### config.mk
export PLATFORM = asap7
export DESIGN_NAME = armleocpu_fetch_bridge
export DESIGN_NICKNAME = d
export VERILOG_FILES = /design/src/rtl/armleocpu_fetch_bridge.sv
export SDC_FILE = /design/constraint.sdc
export NUM_CORES = 1
export LEC_CHECK = 0
export BUFFER_PORTS_ARGS = -buffer_cell BUFx3_ASAP7_75t_R
export CORE_MARGIN = 0.75
export CORE_UTILIZATION = 44
export CORNER = BC
export DETAILED_ROUTE_END_ITERATION = 16
export GPL_TIMING_DRIVEN = 0
export PLACE_DENSITY = 0.66
export SLEW_MARGIN = 40
export SYNTH_ARGS = -nofsm -noshare
export SYNTH_HDL_FRONTEND = slang
export SYNTH_SLANG_ARGS = --single-unit
### constraint.sdc
# times in ps, capacitances in fF
create_clock -name clk -period 296 [get_ports clk]
set_input_delay 29.6 -clock clk [delete_from_list [all_inputs] [get_ports clk]]
set_output_delay 29.6 -clock clk [all_outputs]
set_load 1 [all_outputs]
### src/rtl/armleocpu_fetch_bridge.sv
// armleocpu_fetch_bridge: answers fetch cache commands from a single-outstanding read bus with a one-entry buffer.
module armleocpu_fetch_bridge #(
  parameter int          INIT_CYCLES = 4,
  parameter logic [31:0] MEM_BASE    = 32'h0000_0000,
  parameter logic [31:0] MEM_SIZE    = 32'h0001_0000,
  parameter int          TIMEOUT     = 64
) (
  input  logic        clk,
  input  logic        rst,
  input  logic [3:0]  c_cmd,
  input  logic [31:0] c_address,
  output logic [3:0]  c_response,
  output logic [31:0] c_load_data,
  output logic        c_reset_done,
  output logic        m_req,
  output logic [31:0] m_addr,
  input  logic        m_ack,
  input  logic        m_err,
  input  logic [31:0] m_rdata
);
  localparam logic [3:0] CMD_EXECUTE = 4'd1, CMD_FLUSH_ALL = 4'd4;
  localparam logic [3:0] RESP_IDLE = 4'd0, RESP_WAIT = 4'd1, RESP_DONE = 4'd2,
                         RESP_ACCESSFAULT = 4'd3, RESP_MISSALIGNED = 4'd5;
  typedef enum logic [1:0] {S_INIT, S_READY, S_BUS} state_t;
  state_t      r_state, w_state_nxt;
  logic [7:0]  r_init_cnt, w_init_nxt;
  logic [15:0] r_tmo_cnt, w_tmo_nxt;
  logic [3:0]  r_resp, w_resp_nxt;
  logic [31:0] r_data, w_data_nxt, r_addr, w_addr_nxt, r_buf_addr, w_buf_addr_nxt, r_buf_data, w_buf_data_nxt;
  logic        r_done, w_done_nxt, r_req, w_req_nxt, r_buf_valid, w_buf_valid_nxt;
  logic        w_in_range, w_hit, w_fault;
  // 33-bit window check so MEM_BASE+MEM_SIZE may reach 2^32
  assign w_in_range = ({1'b0, c_address} >= {1'b0, MEM_BASE}) &&
                      ({1'b0, c_address} < ({1'b0, MEM_BASE} + {1'b0, MEM_SIZE}));
  assign w_hit      = r_buf_valid && (r_buf_addr == c_address);
  assign w_fault    = m_err || (!m_ack && r_tmo_cnt == 16'(TIMEOUT - 1));
  always_comb begin
    w_state_nxt     = r_state;
    w_init_nxt      = r_init_cnt;
    w_tmo_nxt       = r_tmo_cnt;
    w_resp_nxt      = r_resp;
    w_data_nxt      = r_data;
    w_done_nxt      = r_done;
    w_req_nxt       = r_req;
    w_addr_nxt      = r_addr;
    w_buf_valid_nxt = r_buf_valid;
    w_buf_addr_nxt  = r_buf_addr;
    w_buf_data_nxt  = r_buf_data;
    case (r_state)
      S_INIT: begin
        if (r_init_cnt == 8'(INIT_CYCLES - 1)) begin
          w_state_nxt = S_READY;
          w_done_nxt  = 1'b1;
        end else
          w_init_nxt = r_init_cnt + 8'd1;
      end
      S_READY: begin
        w_resp_nxt = RESP_IDLE;
        if (c_cmd == CMD_FLUSH_ALL) begin
          w_buf_valid_nxt = 1'b0;
          w_resp_nxt      = RESP_DONE;
        end else if (c_cmd == CMD_EXECUTE) begin
          if (c_address[1:0] != 2'b00)
            w_resp_nxt = RESP_MISSALIGNED;
          else if (!w_in_range)
            w_resp_nxt = RESP_ACCESSFAULT;
          else if (w_hit) begin
            w_resp_nxt = RESP_DONE;
            w_data_nxt = r_buf_data;
          end else begin
            w_resp_nxt  = RESP_WAIT;
            w_req_nxt   = 1'b1;
            w_addr_nxt  = c_address;
            w_tmo_nxt   = 16'd0;
            w_state_nxt = S_BUS;
          end
        end
      end
      S_BUS: begin
        if (w_fault) begin
          w_resp_nxt  = RESP_ACCESSFAULT;
          w_req_nxt   = 1'b0;
          w_state_nxt = S_READY;
        end else if (m_ack) begin
          w_resp_nxt      = RESP_DONE;
          w_data_nxt      = m_rdata;
          w_buf_valid_nxt = 1'b1;
          w_buf_addr_nxt  = r_addr;
          w_buf_data_nxt  = m_rdata;
          w_req_nxt       = 1'b0;
          w_state_nxt     = S_READY;
        end else
          w_tmo_nxt = r_tmo_cnt + {15'd0, r_tmo_cnt != 16'hFFFF};
      end
      default: w_state_nxt = S_INIT;
    endcase
  end
  always_ff @(posedge clk) begin
    if (rst) begin
      r_state     <= S_INIT;
      r_init_cnt  <= 8'd0;
      r_tmo_cnt   <= 16'd0;
      r_resp      <= RESP_IDLE;
      r_data      <= 32'd0;
      r_done      <= 1'b0;
      r_req       <= 1'b0;
      r_addr      <= 32'd0;
      r_buf_valid <= 1'b0;
      r_buf_addr  <= 32'd0;
      r_buf_data  <= 32'd0;
    end else begin
      r_state     <= w_state_nxt;
      r_init_cnt  <= w_init_nxt;
      r_tmo_cnt   <= w_tmo_nxt;
      r_resp      <= w_resp_nxt;
      r_data      <= w_data_nxt;
      r_done      <= w_done_nxt;
      r_req       <= w_req_nxt;
      r_addr      <= w_addr_nxt;
      r_buf_valid <= w_buf_valid_nxt;
      r_buf_addr  <= w_buf_addr_nxt;
      r_buf_data  <= w_buf_data_nxt;
    end
  end
  assign c_response   = r_resp;
  assign c_load_data  = r_data;
  assign c_reset_done = r_done;
  assign m_req        = r_req;
  assign m_addr       = r_addr;
endmodule

### asap7_excerpts/config.mk
# Some lines of asap7/config.mk
# A value set with ?= is a default, which the design's own settings replace.
export DONT_USE_CELLS          = *x1p*_ASAP7* *xp*_ASAP7*
export DONT_USE_CELLS          += SDF* ICG*
export IO_PLACER_H             ?= M4
export IO_PLACER_V             ?= M5
export PLACE_DENSITY ?= 0.60
export MIN_ROUTING_LAYER       ?= M2
export MIN_CLK_ROUTING_LAYER   ?= M4
export MAX_ROUTING_LAYER       ?= M7
### asap7_excerpts/tech.lef
# Some lines of asap7/lef/asap7_tech_1x_201209.lef
LAYER M2
  TYPE ROUTING ;
  DIRECTION HORIZONTAL ;
  WIDTH 0.018 ;
  PITCH 0.045 0.036 ;
END M2
LAYER M3
  TYPE ROUTING ;
  DIRECTION VERTICAL ;
  PITCH 0.036 ;
  WIDTH 0.018 ;
END M3
LAYER M4
  TYPE ROUTING ;
  DIRECTION HORIZONTAL ;
  PITCH 0.048 ;
  WIDTH 0.024 ;
END M4
LAYER M5
  TYPE ROUTING ;
  DIRECTION VERTICAL ;
  PITCH 0.048 ;
  WIDTH 0.024 ;
END M5
LAYER M6
  TYPE ROUTING ;
  DIRECTION HORIZONTAL ;
  PITCH 0.064 ;
  WIDTH 0.032 ;
END M6
LAYER M7
  TYPE ROUTING ;
  DIRECTION VERTICAL ;
  PITCH 0.064 ;
  WIDTH 0.032 ;
  TYPE ROUTING ;
  DIRECTION VERTICAL ;
END M7
# Some lines of asap7/lef/asap7sc7p5t_28_R_1x_220121a.lef
SITE asap7sc7p5t
  CLASS CORE ;
  SIZE 0.054 BY 0.270 ;
END asap7sc7p5t
### asap7_excerpts/setRC.tcl
# Some lines of asap7/setRC.tcl
# kohm/um and fF/um, for estimates until the routed wires are extracted.
set_layer_rc -layer M2 -resistance 4.62311E-02 -capacitance 1.84542E-01
set_layer_rc -layer M3 -resistance 3.63251E-02 -capacitance 1.53955E-01
set_layer_rc -layer M4 -resistance 2.03083E-02 -capacitance 1.89434E-01
set_layer_rc -layer M5 -resistance 1.93005E-02 -capacitance 1.71593E-01
set_layer_rc -layer M6 -resistance 1.18619E-02 -capacitance 1.76146E-01
set_layer_rc -layer M7 -resistance 1.25311E-02 -capacitance 1.47030E-01
set_wire_rc -signal -resistance 3.23151E-02 -capacitance 1.73323E-01
set_wire_rc -clock -resistance 5.13971E-02 -capacitance 1.44549E-01
### asap7_excerpts/cells.lib
/* An excerpt, not the whole library; the values are those that the flow read. Cells: for some kinds
   of gate, the type with the most total area after synthesis (run 1). It also covers part of the
   worst setup path after synthesis (run 1). Some of that path's arcs have their delay table, with
   only the index points near the path's slews and loads. Where several tables fit an arc's edges,
   the slowest sets its delay; tables that set no delay on this path are left out. Further tables
   are examples, with their first few index points only. Units and nominal conditions, the same in
   each file, are given once. Other cells, attributes and tables are omitted. */
/* asap7/lib/NLDM/asap7sc7p5t_INVBUF_RVT_FF_nldm_220122.lib.gz */
library (asap7sc7p5t_INVBUF_RVT_FF_nldm_211120) {
  delay_model : table_lookup;
  capacitive_load_unit (1,ff);
  leakage_power_unit : "1pW";
  time_unit : "1ps";
  voltage_unit : "1V";
  nom_temperature : 0;
  nom_voltage : 0.77;
  operating_conditions (PVT_0P77V_0C) {
    process : 1;
    temperature : 0;
    voltage : 0.77;
  }
  lu_table_template (delay_template_7x7_x1) {
    variable_1 : input_net_transition;
    variable_2 : total_output_net_capacitance;
  }
  cell (BUFx3_ASAP7_75t_R) {
    area : 0.08748;
    pin (Y) {
      direction : output;
      function : "A";
      timing () {
        related_pin : "A";
        timing_sense : positive_unate;
        timing_type : combinational;
        cell_fall (delay_template_7x7_x1) {
          index_1 ("5, 10, 20");
          index_2 ("2.88, 5.76, 11.52");
          values ( \
            "13.7857, 16.5021, 21.2998", \
            "15.4008, 18.1104, 22.91", \
            "18.4813, 21.196, 26.0084" \
          );
        }
      }
    }
    pin (A) {
      direction : input;
      capacitance : 0.693513;
    }
  }
}
/* asap7/lib/NLDM/asap7sc7p5t_OA_RVT_FF_nldm_211120.lib.gz */
library (asap7sc7p5t_OA_RVT_FF_nldm_211120) {
  lu_table_template (delay_template_7x7_x1) {
    variable_1 : input_net_transition;
    variable_2 : total_output_net_capacitance;
  }
  cell (OA211x2_ASAP7_75t_R) {
    area : 0.11664;
    leakage_power () {
      value : 109.87;
    }
    pin (Y) {
      direction : output;
      function : "(A1 * B * C) + (A2 * B * C)";
      timing () {
        related_pin : "A2";
        timing_sense : positive_unate;
        timing_type : combinational;
        cell_rise (delay_template_7x7_x1) {
          index_1 ("20, 40");
          index_2 ("1.44, 2.88");
          values ( \
            "22.9453, 25.7867", \
            "27.1119, 30.025" \
          );
        }
      }
    }
    pin (A1) {
      direction : input;
      capacitance : 0.541166;
    }
    pin (A2) {
      direction : input;
      capacitance : 0.570419;
    }
    pin (B) {
      direction : input;
      capacitance : 0.437017;
    }
    pin (C) {
      direction : input;
      capacitance : 0.447261;
    }
  }
}
/* asap7/lib/NLDM/asap7sc7p5t_SIMPLE_RVT_FF_nldm_211120.lib.gz */
library (asap7sc7p5t_SIMPLE_RVT_FF_nldm_250407) {
  lu_table_template (delay_template_7x7) {
    variable_1 : input_net_transition;
    variable_2 : total_output_net_capacitance;
  }
  cell (NAND2x1_ASAP7_75t_R) {
    area : 0.08748;
    cell_leakage_power : 73.0228;
    leakage_power () {
      value : 73.0228;
    }
    pin (Y) {
      direction : output;
      function : "(!A) + (!B)";
    }
    pin (A) {
      direction : input;
      capacitance : 1.07898;
    }
    pin (B) {
      direction : input;
      capacitance : 1.08055;
    }
  }
  cell (OR3x1_ASAP7_75t_R) {
    area : 0.08748;
    pin (Y) {
      direction : output;
      function : "(A) + (B) + (C)";
      timing () {
        related_pin : "C";
        timing_sense : positive_unate;
        timing_type : combinational;
        cell_fall (delay_template_7x7) {
          index_1 ("5, 10");
          index_2 ("0.72, 1.44");
          values ( \
            "19.7481, 22.3152", \
            "20.6325, 23.1986" \
          );
        }
      }
    }
    pin (A) {
      direction : input;
      capacitance : 0.653695;
    }
    pin (B) {
      direction : input;
      capacitance : 0.613187;
    }
    pin (C) {
      direction : input;
      capacitance : 0.646268;
    }
  }
  cell (XNOR2x2_ASAP7_75t_R) {
    area : 0.16038;
    pin (Y) {
      direction : output;
      function : "(A * B) + (!A * !B)";
      timing () {
        related_pin : "B";
        timing_sense : negative_unate;
        timing_type : combinational;
        when : "!A";
        cell_fall (delay_template_7x7) {
          index_1 ("20, 40");
          index_2 ("1.44, 2.88, 5.76");
          values ( \
            "27.6704, 30.2613, 34.5213", \
            "30.3133, 32.8804, 37.1038" \
          );
        }
      }
    }
    pin (A) {
      direction : input;
      capacitance : 1.08224;
    }
    pin (B) {
      direction : input;
      capacitance : 1.01434;
    }
  }
}
/* asap7/lib/NLDM/asap7sc7p5t_SEQ_RVT_FF_nldm_220123.lib */
library (asap7sc7p5t_SEQ_RVT_FF_nldm_220123) {
  lu_table_template (delay_template_7x7) {
    variable_1 : input_net_transition;
    variable_2 : total_output_net_capacitance;
  }
  power_lut_template (passive_power_template_7x1) {
    variable_1 : input_transition_time;
  }
  cell (DFFHQNx1_ASAP7_75t_R) {
    area : 0.2916;
    leakage_power () {
      value : 150.698;
    }
    pin (QN) {
      direction : output;
      function : "IQN";
      timing () {
        related_pin : "CLK";
        timing_sense : non_unate;
        timing_type : rising_edge;
        cell_rise (delay_template_7x7) {
          index_1 ("5, 10");
          index_2 ("1.44, 2.88, 5.76");
          values ( \
            "37.0862, 42.5329, 51.6495", \
            "38.6193, 44.0722, 53.2093" \
          );
        }
      }
    }
    pin (CLK) {
      direction : input;
      capacitance : 0.52201;
      internal_power () {
        when : "(!D * !QN)";
        fall_power (passive_power_template_7x1) {
          index_1 ("5, 10, 20");
          values ( \
            "0.729938, 0.724046, 0.718802" \
          );
        }
      }
    }
    pin (D) {
      direction : input;
      capacitance : 0.62135;
    }
    ff (IQN,IQNN) {
      clocked_on : "CLK";
      next_state : "!D";
    }
  }
}
== Yosys cells after proc, flatten, opt, wreduce, memory -nomap -nowiden ==
Cells that the tools add are included.
Operators by class
  reductions and logical operators: 17
  multiplexer cells: 45
  bitwise logic cells: 5
  add/sub/neg operators: 2
  $lt $le $gt $ge: 1
  equality and inequality tests: 20
Operators with widths (number)
  $mux W32: 7
  $mux W16: 7
  $pmux W32 S2: 1
  $eq A32 B32 Y1: 1
  $lt A32 B17 Y1 const B: 1
  $pmux W16 S2: 1
  $ne A2 B2 Y1 const B: 11
  $mux W2: 10
  $add A16 B1 Y16: 1
  $eq A16 B6 Y1 const B: 1
  $ne A16 B16 Y1 const B: 1
  $reduce_and A8 Y1: 2
  $reduce_and A7 Y1: 2
  $mux W1: 10
  $mux W3: 3
  $add A8 B1 Y8 const B: 1
  $eq A8 B2 Y1 const B: 1
  $mux W4: 2
  $pmux W4 S2: 1
  $pmux W2 S3: 1
  $reduce_and A2 Y1: 3
  $reduce_and A6 Y1: 1
  $not A1 Y1: 5
  $eq A4 B1 Y1 const B: 1
  other kinds (12): 15
Word-level totals
  word-level logic and storage cells: 101
  register bits after elaboration: 161
  output and inout port bits: 70

== Longest topological paths before layout ==
Gate-level depths: netlist (run 1).
  depth after elaboration: 8
  depth in mapped cells: 9
  gate-level depth less buffers: 7

== Least setup slack after synthesis (run 1) ==
OpenSTA, ideal clock, no wires.
  kind: register to register
  from: register r_buf_addr[14]
  to: register r_addr[6] (netlist: m_addr[6])
  path slack: 38.9 ps
  arrival: 241.9 ps
  cell stages (with the launch flop): 10
  library setup time: 15.2 ps
  buffers on the path: 3
  path through: DFFHQNx1 XNOR2x2 OR4x1 OR3x1 OR5x1 BUFx3 NAND3x1 BUFx3 BUFx2 OA211x2
On the way
  word-level cells in the longest chain between the ends: 4
Ends and longest elaborated chain
  start: declaration: RTL line 29  | logic [31:0] r_data, w_data_nxt, r_addr, w_addr_nxt, r_buf_addr, w_buf_addr_nxt, r_buf_data, w_buf_data_nxt;
  start signal: assignment: RTL line 121  | r_buf_addr <= w_buf_addr_nxt;
  $eq A32 B32 Y1: RTL line 35  | assign w_hit = r_buf_valid && (r_buf_addr == c_address);
  $logic_and A1 B1 Y1: RTL line 35
  $not A1 Y1 (no source line)
  $reduce_and A6 Y1 (no source line)
  end signal: assignment: RTL line 119  | r_addr <= w_addr_nxt;
  end: declaration: RTL line 29
No other way between the ends.
A chain may end at the register's enable or synchronous reset.

== Worst setup path in the final report (run 1) ==
  from: register r_buf_addr[8]
  to: register r_tmo_cnt[7]
On the way
  word-level cells in the longest chain between the ends: 4
Ends and longest elaborated chain
  $eq A32 B32 Y1: RTL line 35
  $logic_and A1 B1 Y1: RTL line 35
  $ne A2 B2 Y1 (no source line)
  $reduce_and A8 Y1 (no source line)
  end signal: assignment: RTL line 114  | r_tmo_cnt <= w_tmo_nxt;
  end: declaration: RTL line 27  | logic [15:0] r_tmo_cnt, w_tmo_nxt;
No other way between the ends.

== Cells and area after synthesis (run 1), for the excerpt's cell types ==
Instances and area
  DFFHQNx1: number 160, area 46.656 sq um
  OA211x2: number 116, area 13.530 sq um
  NAND2x1: number 131, area 11.460 sq um
  XNOR2x2: number 14, area 2.245 sq um
  OR3x1: number 21, area 1.837 sq um
  BUFx3: number 9, area 0.787 sq um
  other types (23): number 377, area 31.741 sq um
  all cells: number 828, area 108.256 sq um

== Worst setup path after synthesis (run 1), arc by arc ==
OpenSTA, ideal clock, no wires.
Launch
  kind: register to register
  launch clock arrival: 0.0 ps
Arc by arc
  DFFHQNx1: arc CLK->QN, transitions rise->rise, input slew 0.0 ps, fanout 2, load 2.09 fF, arc delay 38.0 ps
  XNOR2x2: arc B->Y, transitions rise->fall, input slew 21.3 ps, fanout 1, load 0.63 fF, arc delay 26.4 ps
  OR4x1: arc D->Y, transitions fall->fall, input slew 6.6 ps, fanout 1, load 0.65 fF, arc delay 25.4 ps
  OR3x1: arc C->Y, transitions fall->fall, input slew 9.5 ps, fanout 1, load 0.52 fF, arc delay 19.8 ps
  OR5x1: arc C->Y, transitions fall->fall, input slew 7.5 ps, fanout 1, load 0.69 fF, arc delay 30.1 ps
  BUFx3: arc A->Y, transitions fall->fall, input slew 11.2 ps, fanout 8, load 6.50 fF, arc delay 19.1 ps
  NAND3x1: arc B->Y, transitions fall->rise, input slew 14.0 ps, fanout 2, load 1.27 fF, arc delay 13.7 ps
  BUFx3: arc A->Y, transitions rise->rise, input slew 17.8 ps, fanout 10, load 10.29 fF, arc delay 23.9 ps
  BUFx2: arc A->Y, transitions rise->rise, input slew 23.6 ps, fanout 10, load 5.70 fF, arc delay 24.1 ps
  OA211x2: arc A2->Y, transitions rise->rise, input slew 20.1 ps, fanout 1, load 0.62 fF, arc delay 21.3 ps
At the end point
  arrival: 241.9 ps
  data required time: 280.8 ps
  path slack: 38.9 ps

==> results of run 1 <==
==> Yosys cell counts <==
cell type	number	share of area
AND2x2	10	0.0081
AND3x1	15	0.012
AND4x1	10	0.0094
AO21x1	13	0.011
AO221x1	3	0.0040
AO22x1	6	0.0073
AOI211x1	2	0.0032
AOI21x1	2	0.0022
AOI22x1	2	0.0027
BUFx2	52	0.035
BUFx3	9	0.0073
DFFHQNx1	160	0.43
INVx1	91	0.037
NAND2x1	131	0.11
NAND3x1	1	0.0015
NOR2x1	58	0.047
NOR3x1	3	0.0044
OA211x2	116	0.12
OA21x2	47	0.044
OAI21x1	16	0.017
OAI22x1	8	0.011
OR2x2	10	0.0081
OR3x1	21	0.017
OR4x1	16	0.015
OR5x1	8	0.0086
TIELOx1	1	0.00040
XNOR2x1	1	0.0016
XNOR2x2	14	0.021
XOR2x2	2	0.0030
==> flip-flops by register name, summed over array words and instances (netlist names), 2 cells and up <==
signal and flops:
m_addr 32, r_state 2, c_load_data 32, r_buf_addr 32, r_init_cnt 8, r_tmo_cnt 16, r_buf_data 32, c_response 3
==> timing repair <==
action	4_1_cts	5_1_grt
hold buffers	93	1
setup buffers	0	0
hold endpoints to repair	47	1
setup endpoints to repair	0	0
==> worst max-delay path, stage by stage, from the launching register on <==
cell	delay, ps
DFFHQNx1	43
XNOR2x2	27
OR4x1	29
OR3x1	22
OR5x1	32
BUFx3	20
AO21x1	25
BUFx2	29
AO21x1	21
AOI21x1	8
BUFx2	15
==> area by class of cell <==
type | instances | area, µm²
buffer | 61 | 4.58
clock buffer | 23 | 5.22
clock inverter | 8 | 0.919
fill | 1295 | 104
inverter | 91 | 3.98
multi-input combinational | 515 | 53.0
sequential | 160 | 46.7
tap | 114 | 3.32
tie | 1 | 0.0437
timing repair buffer | 234 | 19.1
==> power groups by stage <==
stage	clock network [mW]	logic, mW	registers [mW]
floorplan	0	0.0561	0.854
CTS	0.868	0.131	0.829
detailed placement	0	0.104	0.855
global placement	0	0.104	0.855
global route	0.893	0.137	0.827
finish	0.862	0.132	0.828
==> routing by layer <==
metal  global-route usage  routed length, µm  vias up
M1                      -                  -     3315
M2                  0.244               1030     4439
M3                  0.197               1160      445
M4                 0.0372                234       67
M5                 0.0224                 51        0
M6                      0                  0        0
M7                      0                  0        -
==> per-stage QoR <==
stage / instances / util / setup WS (ps) / hold slack [ps]
floorplan: 828 / - / 38.9 / 35.9
global placement: 1082 / 0.514 / 11.1 / 37.0
detailed placement: 1082 / 0.514 / 13.2 / 36.8
CTS: 1206 / 0.567 / 14.4 / 0.366
global route: 1207 / 0.568 / 4.31 / 2.74
finish: 1207 / 0.568 / 12.7 / 4.96
==> final timing paths <==
kind	endpoint
setup / recovery	r_tmo_cnt[7]
hold / removal	c_response[1]
setup reg to reg	r_tmo_cnt[7]
hold reg to reg	m_addr[23]
==> layout by cell type (no fill, tap or decap), types with 10 or more instances in the layout <==
| cell type | count |
|---|---|
| OA21x2 | 47 |
| OA211x2 | 116 |
| XNOR2x2 | 14 |
| NAND2x1 | 131 |
| DFFHQNx1 | 160 |
| INVx1 | 91 |
| NOR2x1 | 58 |
| OAI21x1 | 16 |
| OR3x1 | 21 |
| AND4x1 | 10 |
| AND3x1 | 15 |
| BUFx2 | 147 |
| AO21x1 | 13 |
| OR4x1 | 16 |
| BUFx10 | 16 |
| BUFx3 | 149 |
| OR2x2 | 10 |
| AND2x2 | 10 |
==> kinds of logic after synthesis <==
| group | count (synthesis) |
|---|---|
| and+or+nand+nor | 283 |
| AOI/OAI and AO/OA | 215 |
| DFF | 160 |
| buffers and inverters | 152 |
| xor gates and xnor gates | 17 |
| other | 1 |
==> results.json, run 1 <==
{
  "viasPerCell": 6.85,
  "grt_max_degree": 17,
  "end_kind": "flop",
  "ant_nets": 0,
  "rows": 57,
  "switching_share": 0.222,
  "portBuffers": 140,
  "num_vias": 8266,
  "clkPwrFrac": 0.473,
  "synth-xor-area-share": 0.0253,
  "grt-ovfl-total": 0,
  "clk_pin_slew_worst_paths_ps": 14,
  "min_from": "rst",
  "worst_ep_arrival_time_ps": 337,
  "critPathRequiredTime_ps": 350,
  "power_density_nw_per_um2": 13300,
  "area_growth_pct": 26.4,
  "synthSimpleGateAreaFrac": 0.237,
  "nNetsFinal": 1153,
  "drv_slew": 0,
  "grt_first_pass_wirelength_um": 3920,
  "dieArea_um2": 295,
  "period_share": 0.957,
  "coreArea_um2": 241,
  "yosys_warnings": 1,
  "startpoint": "r_buf_addr[8]",
  "r2r_slack_ps": 13,
  "status": "finished clean",
  "synth_seq_cells": 160,
  "finalHoldViolations": 0,
  "path_max_fanout": 10,
  "yosysSeqAreaShare": 0.431,
  "synth_nets": 900,
  "power_mw": 1.82,
  "synth_cell_types": 29,
  "worstSetupStartpointType": "flop",
  "cts.path.max_buffers": 2,
  "routed_wl_um": 2470,
  "drt-pass1-iter-count": 4,
  "antenna_cells": 0,
  "post_dp_cell_area_um2": 124,
  "min_path_type": "in2reg",
  "drv_cap": 0,
  "setup_viol": 0,
  "synth_area_um2": 108,
  "hpwl_um": 1750,
  "ios": 142,
  "slew_headroom": 0.793,
  "drive_above_1_share": 0.480,
  "place_congestion": 0.571,
  "clk_latency_ps": 64,
  "p_leak_nw": 92.4,
  "power_frac_comb": 0.072,
  "die_width_um": 17.2,
  "start_util": 0.449,
  "whs_path_depth": 3,
  "worstMarginPinSlew_ps": 66.1,
  "die_h_um": 17.2,
  "seq_power_share": 0.454,
  "drcViolationCount": 0,
  "postSynthAreaPerCell_um2": 0.131,
  "internal_power_mw": 1.42,
  "tns_ps": 0,
  "grt_usage": 0.102,
  "synth_compound_area_frac": 0.227,
  "cts_sinks": 160,
  "rsz0062_at_grt": "no",
  "htreeDepth": 4,
  "rr_worst_depth": 10,
  "grt_pass1_vias": 7874,
  "finClkSkew_ps": 5.37,
  "cts_buffers": 17,
  "root_buffer": "BUFx4",
  "synthAdderAreaFrac": 0,
  "finalCriticalPeriod_ps": 283,
  "critPathKind": "reg2reg",
  "synth_cells": 828,
  "finish.instance_area_um2": 137,
  "reg2reg_from": "r_buf_addr[8]",
  "cts_resized": 0,
  "ir_drop_v": 0.00740,
  "fmax_mhz": 3530,
  "tritoncts": "done",
  "switching_power_uw": 404,
  "first_iter_violations": 112,
  "wire_per_inst_um": 2.05,
  "synth_comb_area_leader": "simple AND/OR/NAND/NOR gates"
}
Power figures use the tool's default switching activity.
==> run 2, diff against run 1 <==
==> constraint.sdc (replaced) <==
# times in ps, capacitances in fF
create_clock -name clk -period 345 [get_ports clk]
set_input_delay 69 -clock clk [delete_from_list [all_inputs] [get_ports clk]]
set_output_delay 69 -clock clk [all_outputs]
set_load 10 [all_outputs]
==> run 2 against run 1 <==
Clock skew up 0.21 ps; count of clock-buffer cells in the layout unchanged; core utilization is 2.8 points lower; via count down 5.4%; fmax increased by 0.91%; global-route usage down 0.37 points; clock power shrank 14%; critical endpoint is now c_load_data[25].
==> results.json, run 2 (synthesis results as in run 1) <==
{
  "postCtsHoldBufs": 0,
  "crit_chain": "XNOR2x2 -> OR4x1 -> OR3x1 -> OR5x1 -> BUFx3 -> OAI21x1 -> BUFx3 -> OA211x2 -> OA21x2",
  "grt-ovfl-total": 0,
  "period_share": 0.814,
  "layout_commonest_cell": "DFFHQNx1",
  "worstMarginPinSlew_ps": 65.8,
  "cts_resized": 0,
  "cts.path.max_buffers": 2,
  "finalHoldViolations": 0,
  "slowest_delay_ps": 42,
  "slew_headroom": 0.794,
  "nNetsFinal": 1059,
  "routed_wl_um": 2390,
  "wire_per_inst_um": 2.14,
  "internal_power_mw": 1.20,
  "drv_cap": 0,
  "finish.instance_area_um2": 130,
  "root_buffer": "BUFx4",
  "area_growth_pct": 20.1,
  "die_width_um": 17.2,
  "min_path_type": "in2reg",
  "drive_above_1_share": 0.431,
  "drt-pass1-iter-count": 4,
  "clk_pin_slew_worst_paths_ps": 15,
  "tns_ps": 0,
  "grt_pass1_vias": 7388,
  "post-route-util": 0.539,
  "clk_latency_ps": 64,
  "wl_m2_um": 1010,
  "status": "finished clean",
  "first_iter_violations": 130,
  "portBuffers": 140,
  "die_h_um": 17.2,
  "switching_power_uw": 344,
  "crit_top_cell": "BUFx3",
  "critPathRequiredTime_ps": 398,
  "grt_usage": 0.0985,
  "power_density_nw_per_um2": 11900,
  "start_util": 0.449,
  "setup_viol": 0,
  "power_frac_comb": 0.061,
  "drv_slew": 0,
  "m4_length_um": 235,
  "nFillCells": 1301,
  "grt_first_pass_wirelength_um": 3740,
  "fmax_mhz": 3560,
  "htreeDepth": 4,
  "end_kind": "flop",
  "drcViolationCount": 0,
  "seq_power_share": 0.460,
  "dieArea_um2": 295,
  "tritoncts": "done",
  "worstSetupStartpointType": "flop",
  "post_dp_cell_area_um2": 124,
  "coreArea_um2": 241,
  "cts_setup_buffers": 0,
  "place_congestion": 0.571,
  "path_max_fanout": 10,
  "antenna_cells": 0,
  "critPathSlowestCell": "DFFHQNx1",
  "switching_share": 0.223,
  "viasPerCell": 7.02,
  "cts_buffers": 17,
  "num_vias": 7818,
  "ios": 142,
  "worst_ep_arrival_time_ps": 334,
  "clkPwrFrac": 0.479,
  "rsz0062_at_grt": "no",
  "p_leak_nw": 88.3,
  "ant_nets": 0,
  "ir_drop_v": 0.00633,
  "cts_sinks": 160,
  "power_mw": 1.54,
  "finClkSkew_ps": 5.58,
  "grt_max_degree": 17,
  "final_cells": 1113,
  "wl_m3_um": 1090,
  "critPathKind": "reg2reg",
  "dp_cells": 1082,
  "hpwl_um": 1750,
  "finalCriticalPeriod_ps": 281,
  "rows": 57,
  "layout_common_cells": "DFFHQNx1, BUFx3, NAND2x1"
}
==> run 2: changes by cell type in the layout (fill, tap and decap cells not counted) <==
cell   delta
BUFx2    -94
==> run 2: path summary, 6_finish.rpt <==
check,start,end,slack (ps),cells after the start
worst max-delay path,r_buf_addr[8],c_load_data[25],64,9
worst min-delay path,m_rdata[18],r_buf_data[18],25,2
worst max register to register,r_buf_addr[8],c_load_data[25],64,9
worst min register to register,m_addr[25],m_addr[25],37,1
==> run 2: through the flow <==
step                      hold slack [ps]  worst slack (ps)
after global placement               37.0              21.2
after global routing                 20.7              56.0
final                                24.5              64.3
after detailed placement             36.8              24.2
after floorplan                      35.9              61.8
after CTS                            24.5              65.2
==> run 2: critical path, delay by kind of cell (launching register included) <==
kind / cells / cell delay, ps
DFF: 1 / 42
AOI/OAI and AO/OA: 3 / 66
xor gates and xnor gates: 1 / 27
buffers and inverters: 2 / 48
and+or+nand+nor: 3 / 84
==> run 2: power groups by stage <==
stage          Clock, mW  Combinational (mW)  Sequential [mW]
6_report           0.739              0.0940            0.710
5_1_grt            0.766              0.0976            0.710
3_3_place_gp           0              0.0940            0.733
2_1_floorplan          0              0.0528            0.733
4_1_cts            0.745              0.0941            0.711
3_5_place_dp           0              0.0938            0.733
==> run 2: layout make-up <==
type	instances	area (µm²)	share of cell area
sequential	160	46.7	0.359
multi-input combinational	515	53.0	0.408
timing repair buffer	140	12.2	0.0942
tie	1	0.0437	0.000337
buffer	61	4.58	0.0352
tap	114	3.32	0.0256
inverter	91	3.98	0.0306
clock buffer	23	5.22	0.0402
clock inverter	8	0.919	0.00707
==> run 2: per-layer routing <==
| layer | GRT usage | vias to the layer above | share of wire |
|---|---|---|---|
| M7 | 0 | - | 0 |
| M6 | 0 | 0 | 0 |
| M5 | 0.0217 | 0 | 0.020 |
| M4 | 0.0411 | 69 | 0.098 |
| M3 | 0.184 | 417 | 0.46 |
| M2 | 0.237 | 4205 | 0.42 |
| M1 | - | 3127 | - |
==> run 3, diff against run 2 <==
==> constraint.sdc (replaced) <==
# times in ps, capacitances in fF
create_clock -name clk -period 270 [get_ports clk]
set_input_delay 54 -clock clk [delete_from_list [all_inputs] [get_ports clk]]
set_output_delay 54 -clock clk [all_outputs]
set_load 10 [all_outputs]
==> run 3 against run 2 <==
Sequential power rose by 28%; sequential share of layout area fell by 0.24 points; clock power rose by 28%; cell count rose by 0.54%; largest cell class unchanged; critical endpoint is now c_load_data[7]; core utilization rose by 0.37 points; clock skew decreased by 0.14 ps; global-route usage about the same; final area grew 0.68%.
==> results.json, run 3 (synthesis results as in run 1) <==
{
  "status": "finished clean",
  "min_from": "m_rdata[18]",
  "post-route-util": 0.543,
  "slew_headroom": 0.734,
  "worstSetupEndpoint": "c_load_data[7]",
  "worstSetupStartpointType": "flop",
  "cts_sinks": 160,
  "grt_usage": 0.0984,
  "rsz0062_at_grt": "no",
  "worst_ep_arrival_time_ps": 319,
  "num_vias": 7867,
  "routed_wl_um": 2380,
  "setup_viol": 0,
  "grt_first_pass_wirelength_um": 3740,
  "ant_nets": 0,
  "wl_m3_um": 1090,
  "drv_slew": 0,
  "drv_cap": 0,
  "cts.path.max_buffers": 2,
  "nNetsFinal": 1065,
  "portBuffers": 140,
  "wire_per_inst_um": 2.13,
  "start_util": 0.449,
  "hpwl_um": 1750,
  "clk_latency_ps": 64,
  "drcViolationCount": 0,
  "drive_above_1_share": 0.436,
  "layout_commonest_cell": "DFFHQNx1",
  "crit_family": "simple AND/OR/NAND/NOR gates",
  "crit_chain": "AO22x1 -> OR4x1 -> OR4x1 -> OR5x1 -> BUFx6f -> OAI21x1 -> BUFx6f -> BUFx6f -> OA211x2 -> OA21x2",
  "cp.depth": 10,
  "ios": 142,
  "rr_worst_depth": 10,
  "dieArea_um2": 295,
  "m4_length_um": 239,
  "die_width_um": 17.2,
  "coreArea_um2": 241,
  "drt-pass1-iter-count": 4,
  "finalCriticalPeriod_ps": 265,
  "period_share": 0.983,
  "viasPerCell": 7.03,
  "rows": 57,
  "worstMarginPinSlew_ps": 85.2,
  "ir_drop_v": 0.00808,
  "timing.hold.ws_ps": 9.71,
  "grt_max_degree": 20,
  "finClkSkew_ps": 5.44,
  "nFillCells": 1301,
  "final_cells": 1119,
  "tritoncts": "done",
  "area_growth_pct": 20.9,
  "grt-ovfl-total": 0,
  "die_h_um": 17.2,
  "critPathSlowestCell": "DFFHQNx1",
  "worst_slack_ps": 4.67,
  "critPathRequiredTime_ps": 324,
  "post_dp_cell_area_um2": 124,
  "dp_cells": 1082,
  "root_buffer": "BUFx4",
  "startpoint": "r_buf_addr[11]",
  "critPathKind": "reg2reg",
  "antenna_cells": 0,
  "end_kind": "flop",
  "reg2reg_to": "c_load_data[7]",
  "r2r_slack_ps": 5,
  "layout_common_cells": "DFFHQNx1, BUFx3, NAND2x1",
  "power_density_nw_per_um2": 15100,
  "wl_m2_um": 999,
  "finalHoldViolations": 0,
  "reg2reg_from": "r_buf_addr[11]",
  "slowest_delay_ps": 43,
  "cts_buffers": 17,
  "crit_top_cell": "BUFx6f",
  "clk_pin_slew_worst_paths_ps": 15,
  "first_iter_violations": 122,
  "grt_pass1_vias": 7401,
  "finish.instance_area_um2": 131,
  "place_congestion": 0.571,
  "dp_slack_ps": -35.8,
  "p_leak_nw": 90.0,
  "fmax_mhz": 3770,
  "path_max_fanout": 10,
  "crit_buf_inv": 3,
  "htreeDepth": 4,
  "min_path_type": "in2reg"
}
run 3: cell count changes in the layout (fill, tap and decap cells not counted):
cell    previous run  this run
AO21x1            13        12
BUFx6f             0         5
BUFx4f             0         1
AO21x2             0         1
BUFx2             53        51
BUFx3            149       151
run 3: worst min-delay path by stage:
stage | cells past startpoint | end | slack (ps)
2_1_floorplan | 1 | m_addr[21] | 36
3_3_place_gp | 1 | m_addr[29] | 37
3_5_place_dp | 1 | m_addr[25] | 37
4_1_cts | 2 | m_addr[12] | 10
5_1_grt | 2 | r_buf_data[18] | 6
6_report | 2 | r_buf_data[18] | 10
run 3: layout make-up:
type	count	area [µm²]	area share
well taps	114	3.32	0.0254
plain buffers	59	4.69	0.0359
tie cells	1	0.0437	0.000334
inverters	91	3.98	0.0304
repair buffers	148	13.0	0.0994
clock buffers	23	5.22	0.0399
clock inverters	8	0.919	0.00702
flip-flops and latches	160	46.7	0.357
multi-input cells	515	53.0	0.405
run 3: per-stage QoR:
step | TNS [ps] | total power, mW
after global placement | -2093 | 1.06
final | 0 | 1.97
after floorplan | 0 | 1.00
after global routing | 0 | 2.01
after CTS | 0 | 1.98
after detailed placement | -2019 | 1.06
run 3: routing by layer:
layer,part of all wire,vias to the layer above,global-route usage
M1,-,3139,-
M5,0.020,0,0.0217
M3,0.46,447,0.185
M6,0,0,0
M2,0.42,4213,0.236
M4,0.10,68,0.0411
M7,0,-,0
run 3: repair_timing:
action,4_1_cts,5_1_grt
pin swaps,1,1
resized for setup,2,8
setup buffers,3,5
hold buffers,0,0
gates cloned,0,0
endpoints found under the setup margin,55,54
run 3: power by group:
| group | internal (mW) | total (mW) | switching (mW) |
|---|---|---|---|
| clock network | 0.570 | 0.944 | 0.374 |
| logic | 0.0594 | 0.119 | 0.0600 |
| registers | 0.903 | 0.907 | 0.00478 |
| total | 1.53 | 1.97 | 0.438 |
